[config.mk]
export PLATFORM = ihp-sg13g2
export DESIGN_NAME = spi_slave_sync
export DESIGN_NICKNAME = d
export VERILOG_FILES = /design/src/rtl/spi_slave_sync.sv
export SDC_FILE = /design/constraint.sdc
export NUM_CORES = 1
export LEC_CHECK = 0
export BUFFER_PORTS_ARGS = -buffer_cell sg13g2_buf_2
export CAP_MARGIN = 20
export CORE_ASPECT_RATIO = 0.6
export CORE_UTILIZATION = 40
export CTS_CLUSTER_DIAMETER = 100
export DETAILED_ROUTE_END_ITERATION = 7
export PLACE_DENSITY = 0.68
export SYNTH_ARGS = -nofsm -noshare
export SYNTH_HDL_FRONTEND = slang
export SYNTH_SLANG_ARGS = --single-unit
[constraint.sdc]
create_clock -name mclk -period 2.5 [get_ports mclk]
set_input_delay 0.625 -clock mclk [delete_from_list [all_inputs] [get_ports mclk]]
set_output_delay 0.625 -clock mclk [all_outputs]
set_load 0.02 [all_outputs]
[src/rtl/spi_slave_sync.sv]
// spi_slave_sync: mode-0 SPI slave with 2-flop synchronized inputs, oversampled by mclk
module spi_slave_sync #(
  parameter int WIDTH = 8
) (
  input  logic             mclk,
  input  logic             reset,
  input  logic             sclk,
  input  logic             cs,
  input  logic             mosi,
  output logic             miso,
  input  logic [WIDTH-1:0] data_in,
  input  logic             load,
  input  logic             rd_ack,
  output logic [WIDTH-1:0] data_out,
  output logic             data_valid,
  output logic             rx_full,
  output logic             overrun,
  output logic             frame_err,
  output logic             busy
);
  localparam int CW = $clog2(WIDTH + 1);
  localparam logic [CW-1:0] LAST = CW'(WIDTH - 1);
  typedef enum logic [1:0] {IDLE, SHIFT, DONE} state_t;
  state_t state, state_n;
  logic [2:0] sclk_s, cs_s;
  logic [1:0] mosi_s;
  logic [WIDTH-1:0] tx_buf, tx_shift, rx_shift;
  logic [CW-1:0] bit_cnt;
  logic sclk_rise, sclk_fall, cs_fall, cs_rise, cs_low;
  assign sclk_rise = sclk_s[1] & ~sclk_s[2];
  assign sclk_fall = ~sclk_s[1] & sclk_s[2];
  assign cs_fall = ~cs_s[1] & cs_s[2];
  assign cs_rise = cs_s[1] & ~cs_s[2];
  assign cs_low = ~cs_s[1];
  assign miso = cs_low & tx_shift[WIDTH-1];
  assign data_valid = state == DONE;
  assign busy = state != IDLE;
  always_comb begin
    state_n = state == IDLE  ? (cs_fall ? SHIFT : IDLE) :
              state == DONE  ? (cs_low ? SHIFT : IDLE) :
              cs_rise        ? IDLE :
              (sclk_rise && bit_cnt == LAST) ? DONE : SHIFT;
  end
  always_ff @(posedge mclk) begin
    if (reset) begin
      state <= IDLE;
      sclk_s <= 3'b000;
      cs_s <= 3'b111;
      mosi_s <= 2'b00;
      tx_buf <= '0;
      tx_shift <= '0;
      rx_shift <= '0;
      bit_cnt <= '0;
      data_out <= '0;
      rx_full <= 1'b0;
      overrun <= 1'b0;
      frame_err <= 1'b0;
    end else begin
      state <= state_n;
      sclk_s <= {sclk_s[1:0], sclk};
      cs_s <= {cs_s[1:0], cs};
      mosi_s <= {mosi_s[0], mosi};
      if (load) tx_buf <= data_in;
      frame_err <= state == SHIFT && cs_rise && bit_cnt != '0;
      if (rd_ack) begin
        rx_full <= 1'b0;
        overrun <= 1'b0;
      end
      // tx_shift tracks tx_buf while idle so miso never shows a stale bit at cs fall
      if (state != SHIFT) begin
        tx_shift <= tx_buf;
        bit_cnt <= '0;
      end
      if (state == DONE) begin
        data_out <= rx_shift;
        rx_full <= 1'b1;
        if (!rd_ack) overrun <= overrun | rx_full;
      end
      if (state == SHIFT && !cs_rise) begin
        if (sclk_rise) begin
          rx_shift <= {rx_shift[WIDTH-2:0], mosi_s[1]};
          bit_cnt <= bit_cnt + 1'b1;
        end
        // the trailing fall of the previous frame arrives after reload; skip it
        if (sclk_fall && bit_cnt != '0) tx_shift <= {tx_shift[WIDTH-2:0], 1'b0};
      end
    end
  end
endmodule

==> results of run 1 <==
==> path summary, 6_finish.rpt <==
kind,from,to,slack (ns),cells past startpoint
max,state[0]$_SDFF_PP0_,data_valid,1.08,4
min,mosi_s[0]$_SDFF_PP0_,mosi_s[1]$_SDFF_PP0_,0.26,1
max reg2reg,state[0]$_SDFF_PP0_,rx_shift[5]$_SDFFE_PP0P_,1.23,4
min reg2reg,mosi_s[0]$_SDFF_PP0_,mosi_s[1]$_SDFF_PP0_,0.26,1
==> per-layer routing <==
metal,up-vias,share of wire,track usage
Metal1,901,-,-
Metal2,691,0.52,0.118
Metal3,14,0.47,0.0864
Metal4,0,0.0061,0
Metal5,-,0,0
==> registers in the layout, summed over array words and instances (netlist names) <==
register and flops:
data_out 8, rx_shift 8, tx_buf 8, tx_shift 8, bit_cnt 4, cs_s 3, sclk_s 3, mosi_s 2
state 2, frame_err 1, overrun 1, rx_full 1
==> cell type report <==
cell class,count,area [µm²],area share
flip-flops and latches,49,2400,0.504
multi-input cells,150,1460,0.306
tie cells,49,356,0.0746
repair buffers,42,356,0.0746
clock buffers,9,131,0.0274
clock inverters,7,38.1,0.00799
inverters,5,29.0,0.00609
==> worst reg2reg max path, stage by stage (launching register included) <==
cell and delay [ns]:
dfrbpq_1 0.22, nor2b_1 0.26, nand4_1 0.46, nand2_1 0.13
a21oi_1 0.08
==> power by group through the flow <==
stage | Combinational, mW | Sequential [mW] | Clock [mW]
6_report | 0.0593 | 1.08 | 0.319
5_1_grt | 0.0676 | 1.08 | 0.359
4_1_cts | 0.0587 | 1.08 | 0.330
3_5_place_dp | 0.0583 | 1.10 | 0
3_3_place_gp | 0.0571 | 1.10 | 0
2_1_floorplan | 0.0420 | 1.09 | 0
==> metrics by stage <==
stage,instances,worst slack [ns],utilization
after global routing,311,0.978,0.490
after floorplan,264,1.29,-
after global placement,295,1.15,0.473
after CTS,311,1.05,0.490
final,311,1.08,0.490
after detailed placement,295,1.13,0.473
==> Yosys cell counts (3+ instances only) <==
library cell / n / area share
nor2b_1: 7 / 0.016
buf_1: 6 / 0.011
dfrbpq_1: 49 / 0.60
nor2_1: 13 / 0.024
nand2_1: 42 / 0.076
xnor2_1: 4 / 0.015
inv_1: 4 / 0.0054
nor4_1: 4 / 0.011
a21oi_1: 28 / 0.063
or2_1: 4 / 0.0091
nor3_2: 5 / 0.020
buf_2: 3 / 0.0068
nor4_2: 9 / 0.049
nand2b_1: 13 / 0.029
nor3_1: 14 / 0.032
==> cell families (layout without fill, tap and decap cells) <==
group / count (synthesis) / in the layout / share of synthesized area
other cells: 1 / 49 / 0.00181
flops: 49 / 49 / 0.600
simple gates: 118 / 118 / 0.286
xor+xnor: 4 / 4 / 0.0145
compound gates: 28 / 28 / 0.0635
buf+inv: 16 / 63 / 0.0345
==> qor.txt, run 1 <==
Post-Place Cell Area - 0.00460 mm²
most frequent cells in the layout - dfrbpq_1, tiehi, nand2_1, a21oi_1, buf_2
Final min period - 1.42 ns
sw power - 220 µW
Fin Clk Skew - 0.00467 ns
GRT Overall Usage - 0.0503
Metal2 WL - 3280 µm
Mapped Cells - 216
initial antenna violation count - 0
power per cell area - 306 mW/mm²
CP Data Arrival Time - 0.79 ns
core region area - 0.00973 mm²
post-CTS sizing - 0
internal power - 1.24 mW
# DRC - 0
Comb power frac - 0.041
P&R area growth vs syn - 19.1%
Clock Latency Late Sink - 0.23 ns
Buf/Inv on CP - 3
Worst Tran Pin Value - 0.451 ns
drt first pass iters - 4
die area - 0.0185 mm²
Die Wd - 164 µm
maximum VDD drop - 3.29 mV
sequential group share of total power - 0.741
Die Y - 112 µm
Slowest cell on crit path - dfrbpq_1
Final Cell Area - 0.00477 mm²
via count - 1606
outcome - complete, no violations
Final Hold Viols - 0
Starting Density - 0.412
GP Congestion - 0.457
clock share of power - 0.218
max-fanout violation count - 0
crit-path max cell delay - 0.21 ns
n_diodes - 0
leakage power - 324 nW
Hold/Removal Path Class - flop to flop
first-pass GRT wire length - 10400 µm
synth warn - 1
DP HPWL - 4800 µm
Root Buffer - buf_4
synthesized area - 0.00400 mm²
Yosys cell types - 25
clock sink total - 49
WL/cell - 20.2 µm
maximum fanout along the worst path - 6
# setup viols final - 0
maximum clock rate - 705 MHz
Fillers - 578
Well Taps - 0
I/O pin total - 29
IO buf count - 28
critical path type - flop to primary output
drt total wl - 6270 µm
vias in the first global route - 1772
hold slack - 0.263 ns
H-tree levels - 3
Std-Cell Rows - 20
DR iter-0 viols - 106
Metal3 wire length - 2950 µm
slew margin rel. - 0.820
largest net degree at the start of global routing - 9
critical path endpoint category - primary output
GRT overflow - 0
Design Power - 1.46 mW
most used flip-flop cell after synthesis - dfrbpq_1
CTS buffer count - 9
switching part of the total - 0.151
CTS tree - built
final antenna-violating net count - 0
Max-Cap Viols - 0
routed vias/inst - 5.16
post-CTS setup buffers - 0
worst path cell trace - inv_1 -> nand2_2 -> inv_2 -> buf_2
Critical Path RT - 1.88 ns
share of cells above drive strength 1 - 0.174
Final Slew Violations - 0
Mean Syn Cell Area - 18.5 µm²
TNS Setup - 0 ns
clock buffer depth - 2
CP top delay family - buffers and inverters
CTS clk-pin slew, worst paths - 0.05 ns
Final Cycle Share - 0.567
startpoint class of the critical path - flop
Metal4 WL post-DR - 38 µm
Net count, final - 321
RSZ-0062 raised after global routing - no
Hold-fix buffers, CTS - 0
register bit total from synthesis - 49
Seq/Total Area, Yosys - 0.600
No activity file was read; power rests on OpenSTA's default activity.
==> inputs of run 2 (changes only) <==
--- a/config.mk
+++ b/config.mk
@@ -11,7 +11,7 @@
 export CORE_UTILIZATION = 40
 export CTS_CLUSTER_DIAMETER = 100
 export DETAILED_ROUTE_END_ITERATION = 7
-export PLACE_DENSITY = 0.68
+export PLACE_DENSITY = 0.7
 export SYNTH_ARGS = -nofsm -noshare
 export SYNTH_HDL_FRONTEND = slang
 export SYNTH_SLANG_ARGS = --single-unit
==> constraint.sdc (replaced) <==
create_clock -name mclk -period 1.3 [get_ports mclk]
set_input_delay 0.325 -clock mclk [delete_from_list [all_inputs] [get_ports mclk]]
set_output_delay 0.325 -clock mclk [all_outputs]
set_load 0.02 [all_outputs]
==> run 2 against run 1 <==
  * Combinational power increased by 96%
  * Largest power group unchanged
  * Register-to-register slack worse by 1.0 ns
  * Via count shrank 0.31%
  * Sequential cell count stayed put
  * Die area stayed put
  * Design area increased by 0.19%
  * Largest cell class unchanged
==> qor.txt, run 2 (synthesis results as in run 1) <==
outcome - complete, no violations
GRT overflow - 0 (unchanged)
final core utilization - 0.491 (+0.000933)
I/O pin total - 29 (unchanged)
Well Taps - 0 (unchanged)
maximum fanout along the worst path - 6 (unchanged)
vias in the first global route - 1767 (-0.28%)
IO buf count - 28 (unchanged)
Fillers - 570 (-1.4%)
Fin Clk Skew - 0.00394 ns (-0.000722 ns)
slew margin rel. - 0.869 (+0.0488)
final antenna-violating net count - 0 (unchanged)
Worst Tran Pin Value - 0.329 ns (-0.122 ns)
clock buffer depth - 2 (unchanged)
die area - 0.0185 mm² (unchanged)
RSZ-0062 raised after global routing - no
Final Cycle Share - 0.898
Net count, final - 322 (+0.31%)
Die Wd - 164 µm (unchanged)
maximum VDD drop - 5.22 mV (+58%)
n_diodes - 0 (unchanged)
Max-Cap Viols - 0 (unchanged)
critical path type - flop to primary output
max-fanout violation count - 0 (unchanged)
WL/cell - 19.8 µm (-1.9%)
most frequent cells in the layout - dfrbpq_1, tiehi, nand2_1, buf_2, a21oi_1
drt total wl - 6170 µm (-1.6%)
post-CTS sizing - 0 (unchanged)
CTS clk-pin slew, worst paths - 0.05 ns (about the same)
H-tree levels - 3 (unchanged)
Clock Latency Late Sink - 0.23 ns (about the same)
GP Congestion - 0.474 (+3.7%)
DP HPWL - 4830 µm (+0.73%)
first-pass GRT wire length - 10500 µm (+0.41%)
CTS buffer count - 9 (unchanged)
routed vias/inst - 5.13 (-0.63%)
leakage power - 325 nW (+0.29%)
post-route setup slack - 0.133 ns (-0.949 ns)
# setup viols final - 0 (unchanged)
Hold-fix buffers, CTS - 0 (unchanged)
Root Buffer - buf_4
startpoint class of the critical path - flop
Std-Cell Rows - 20 (unchanged)
drt first pass iters - 4 (unchanged)
hold slack - 0.213 ns (-0.0504 ns)
Final min period - 1.17 ns
maximum clock rate - 857 MHz
Hold/Removal Path Class - input pin to flop
clock sink total - 49 (unchanged)
# DRC - 0 (unchanged)
GRT Overall Usage - 0.0505 (+0.000220)
largest net degree at the start of global routing - 9 (unchanged)
post-CTS setup buffers - 0 (unchanged)
Final Hold Viols - 0 (unchanged)
P&R area growth vs syn - 19.3%
share of cells above drive strength 1 - 0.176 (+0.00265)
core region area - 0.00973 mm² (unchanged)
TNS Setup - 0 ns (unchanged)
Final Cell Area - 0.00478 mm² (+0.19%)
CP Data Arrival Time - 0.84 ns (+0.05 ns)
via count - 1601 (-0.31%)
power per cell area - 586 mW/mm² (+92%)
DR iter-0 viols - 102 (-3.8%)
critical path endpoint category - primary output
Post-Place Cell Area - 0.00461 mm² (+0.20%)
Critical Path RT - 0.98 ns (-0.90 ns)
Die Y - 112 µm (unchanged)
initial antenna violation count - 0 (unchanged)
CTS tree - built
Starting Density - 0.412 (unchanged)
Final Slew Violations - 0 (unchanged)
pre-CTS WS - 0.238 ns (-0.890 ns)
## run 2: critical path: stages, from the launching register on
cell      delay (ns)
dfrbpq_1        0.21
inv_1           0.08
nand2_2         0.11
inv_2           0.09
buf_2           0.12
## run 2: final timing paths
path / from / to / slack, ns / cells after the start
worst max register to register: cs_s[1]$_SDFF_PP1_ / tx_shift[6]$_SDFF_PP0_ / 0.23 / 4
worst min register to register: sclk_s[0]$_SDFF_PP0_ / sclk_s[1]$_SDFF_PP0_ / 0.27 / 1
worst min-delay path: rd_ack / overrun$_SDFF_PP0_ / 0.21 / 2
worst max-delay path: state[0]$_SDFF_PP0_ / data_valid / 0.13 / 4
## run 2: metal layers
| metal | vias to the layer above | wire (µm) | global-route usage |
|---|---|---|---|
| Metal5 | - | 0 | 0 |
| Metal4 | 0 | 25 | 0 |
| Metal3 | 10 | 2910 | 0.0870 |
| Metal2 | 688 | 3230 | 0.118 |
| Metal1 | 903 | - | - |
## run 2: cell type report
class / count / area, µm² / share of cell area
Clock buffer: 9 / 131 / 0.0274
Sequential cell: 49 / 2400 / 0.503
Tie cell: 49 / 356 / 0.0745
Multi-Input combinational cell: 150 / 1460 / 0.305
Timing Repair Buffer: 43 / 365 / 0.0764
Inverter: 5 / 29.0 / 0.00608
Clock inverter: 7 / 38.1 / 0.00798
## run 2: stage by stage
stage	total power, mW	std cells
floorplan	2.18	264
finish	2.80	312
CTS	2.82	312
global placement	2.22	296
detailed placement	2.22	296
global route	2.90	312
## run 2: power breakdown
group	switching [mW]	internal (mW)	total, mW
sequential	0.0132	2.07	2.08
clock	0.334	0.271	0.606
combinational	0.0706	0.0452	0.116
total	0.418	2.38	2.80
==> inputs of run 3 (changes only) <==
--- a/config.mk
+++ b/config.mk
@@ -8,10 +8,10 @@
 export BUFFER_PORTS_ARGS = -buffer_cell sg13g2_buf_2
 export CAP_MARGIN = 20
 export CORE_ASPECT_RATIO = 0.6
-export CORE_UTILIZATION = 40
+export CORE_UTILIZATION = 45
 export CTS_CLUSTER_DIAMETER = 100
 export DETAILED_ROUTE_END_ITERATION = 7
-export PLACE_DENSITY = 0.7
+export PLACE_DENSITY = 0.77
 export SYNTH_ARGS = -nofsm -noshare
 export SYNTH_HDL_FRONTEND = slang
 export SYNTH_SLANG_ARGS = --single-unit
==> run 3 against run 2 <==
  * Worst hold slack barely moved
  * Routed wire length rose by 0.52%
  * Highest routed layer unchanged
  * Total power barely moved
  * Design area rose by 0.11%
==> qor.txt, run 3 (synthesis results as in run 1) <==
Std-Cell Rows - 18 (-10%)
Clock Latency Late Sink - 0.24 ns (about the same)
drt total wl - 6200 µm (+0.52%)
die area - 0.0169 mm² (-8.3%)
final antenna-violating net count - 0 (unchanged)
Final min period - 1.11 ns (-0.0545 ns)
R2R cell count - 4 (unchanged)
power per cell area - 586 mW/mm² (about the same)
Starting Density - 0.484 (+0.0728)
hold path depth - 2 (unchanged)
P&R area growth vs syn - 19.4%
CP Data Arrival Time - 0.79 ns (-0.05 ns)
critical path type - flop to primary output
n_diodes - 0 (unchanged)
core region area - 0.00826 mm² (-15%)
H-tree levels - 3 (unchanged)
Fin Clk Skew - 0.00535 ns (+0.00141 ns)
Post-Place Cell Area - 0.00461 mm² (+0.12%)
Final Slew Violations - 0 (unchanged)
Max-Cap Viols - 0 (unchanged)
Net count, final - 323 (+0.31%)
Final Hold Viols - 0 (unchanged)
CTS buffer count - 9 (unchanged)
maximum clock rate - 899 MHz (+4.9%)
clock buffer depth - 2 (unchanged)
most frequent cells in the layout - dfrbpq_1, tiehi, nand2_1, a21oi_1, buf_2
slew margin rel. - 0.863 (-0.00597)
routed vias/inst - 5.16 (+0.49%)
max-fanout violation count - 0 (unchanged)
post-CTS setup buffers - 0 (unchanged)
Final Cell Area - 0.00478 mm² (+0.11%)
WHS Endpoint - overrun$_SDFF_PP0_
hold path start - rd_ack
Worst Tran Pin Value - 0.344 ns (+0.0150 ns)
Hold-fix buffers, CTS - 0 (unchanged)
Final Cycle Share - 0.856 (-0.0419)
sw power - 420 µW (+0.43%)
vias in the first global route - 1800 (+1.9%)
clock share of power - 0.217 (about the same)
Die Y - 108 µm (-3.9%)
setup slack, reg-to-reg - 0.20 ns (-0.03 ns)
CTS clk-pin slew, worst paths - 0.05 ns (about the same)
Comb power frac - 0.041 (about the same)
Hold/Removal Path Class - input pin to flop
DP HPWL - 4820 µm (-0.28%)
I/O pin total - 29 (unchanged)
Critical Path RT - 0.98 ns (about the same)
critical path endpoint category - primary output
worst flop-to-flop path startpoint - cs_s[1]$_SDFF_PP1_
GP Congestion - 0.489 (+3.2%)
leakage power - 234 nW (-28%)
GRT Overall Usage - 0.0532 (+0.00267)
Well Taps - 0 (unchanged)
maximum VDD drop - 9.77 mV (+87%)
drt first pass iters - 4 (unchanged)
Inst Count DP - 297 (+0.34%)
clock sink total - 49 (unchanged)
initial antenna violation count - 0 (unchanged)
RSZ-0062 raised after global routing - no
outcome - complete, no violations
sequential group share of total power - 0.742 (about the same)
TNS Setup - 0 ns (unchanged)
maximum fanout along the worst path - 5 (-1)
Die Wd - 157 µm (-4.5%)
largest net degree at the start of global routing - 9 (unchanged)
GRT overflow - 0 (unchanged)
via count - 1614 (+0.81%)
DR iter-0 viols - 74 (-27%)
# setup viols final - 0 (unchanged)
Root Buffer - buf_4
IO buf count - 28 (unchanged)
internal power - 2.38 mW (about the same)
FF-to-FF End - tx_shift[3]$_SDFF_PP0_
startpoint class of the critical path - flop
share of cells above drive strength 1 - 0.173 (-0.00376)
first-pass GRT wire length - 10400 µm (-1.2%)
WL/cell - 19.8 µm (+0.20%)
post-CTS sizing - 0 (unchanged)
Final Non-Filler Cells - 313 (+0.32%)
Fillers - 453 (-21%)
# DRC - 0 (unchanged)
switching part of the total - 0.150 (+0.000547)
CTS tree - built
-- run 3: worst max-delay path by stage --
stage	cells past startpoint	end	slack, ns	start
after detailed placement	4	tx_shift[3]$_SDFF_PP0_	0.24	bit_cnt[0]$_SDFF_PP0_
after floorplan	3	state[1]$_SDFF_PP0_	0.39	reset
after global placement	4	rx_shift[0]$_SDFFE_PP0P_	0.29	state[0]$_SDFF_PP0_
after CTS	4	data_valid	0.16	state[0]$_SDFF_PP0_
final	4	data_valid	0.19	state[0]$_SDFF_PP0_
after global routing	4	data_valid	0.09	state[0]$_SDFF_PP0_
-- run 3: stage by stage --
| stage | hold WS (ns) | utilization | power (mW) | setup slack [ns] |
|---|---|---|---|---|
| after floorplan | 0.246 | - | 2.18 | 0.389 |
| after global placement | 0.249 | 0.558 | 2.22 | 0.289 |
| after detailed placement | 0.250 | 0.558 | 2.22 | 0.236 |
| after CTS | 0.200 | 0.579 | 2.82 | 0.163 |
| after global routing | 0.186 | 0.579 | 2.89 | 0.0851 |
| final | 0.212 | 0.579 | 2.80 | 0.188 |
-- run 3: worst max-delay path, stage by stage (launching register included) --
cell and delay [ns]:
dfrbpq_1 0.21, inv_1 0.08, nand2_2 0.10, inv_2 0.05
buf_2 0.10
-- run 3: cell type report --
type | instances | area (µm²) | area share
Tie cell | 49 | 356 | 0.0744
Multi-Input combinational cell | 150 | 1460 | 0.305
Timing Repair Buffer | 44 | 370 | 0.0774
Inverter | 5 | 29.0 | 0.00607
Sequential cell | 49 | 2400 | 0.502
Clock buffer | 9 | 131 | 0.0273
Clock inverter | 7 | 38.1 | 0.00797
-- run 3: power groups by stage --
| stage | clock network [mW] | registers (mW) | logic, mW |
|---|---|---|---|
| 2_1_floorplan | 0 | 2.10 | 0.0808 |
| 3_3_place_gp | 0 | 2.11 | 0.111 |
| 3_5_place_dp | 0 | 2.11 | 0.113 |
| 4_1_cts | 0.631 | 2.08 | 0.114 |
| 5_1_grt | 0.682 | 2.08 | 0.132 |
| 6_report | 0.607 | 2.08 | 0.116 |
-- run 3: metal layers --
layer | up-vias | wire length, µm | global-route usage | part of all wire
Metal1 | 910 | - | - | -
Metal2 | 689 | 3180 | 0.119 | 0.51
Metal3 | 15 | 2960 | 0.0954 | 0.48
Metal4 | 0 | 61 | 0 | 0.0098
Metal5 | - | 0 | 0 | 0
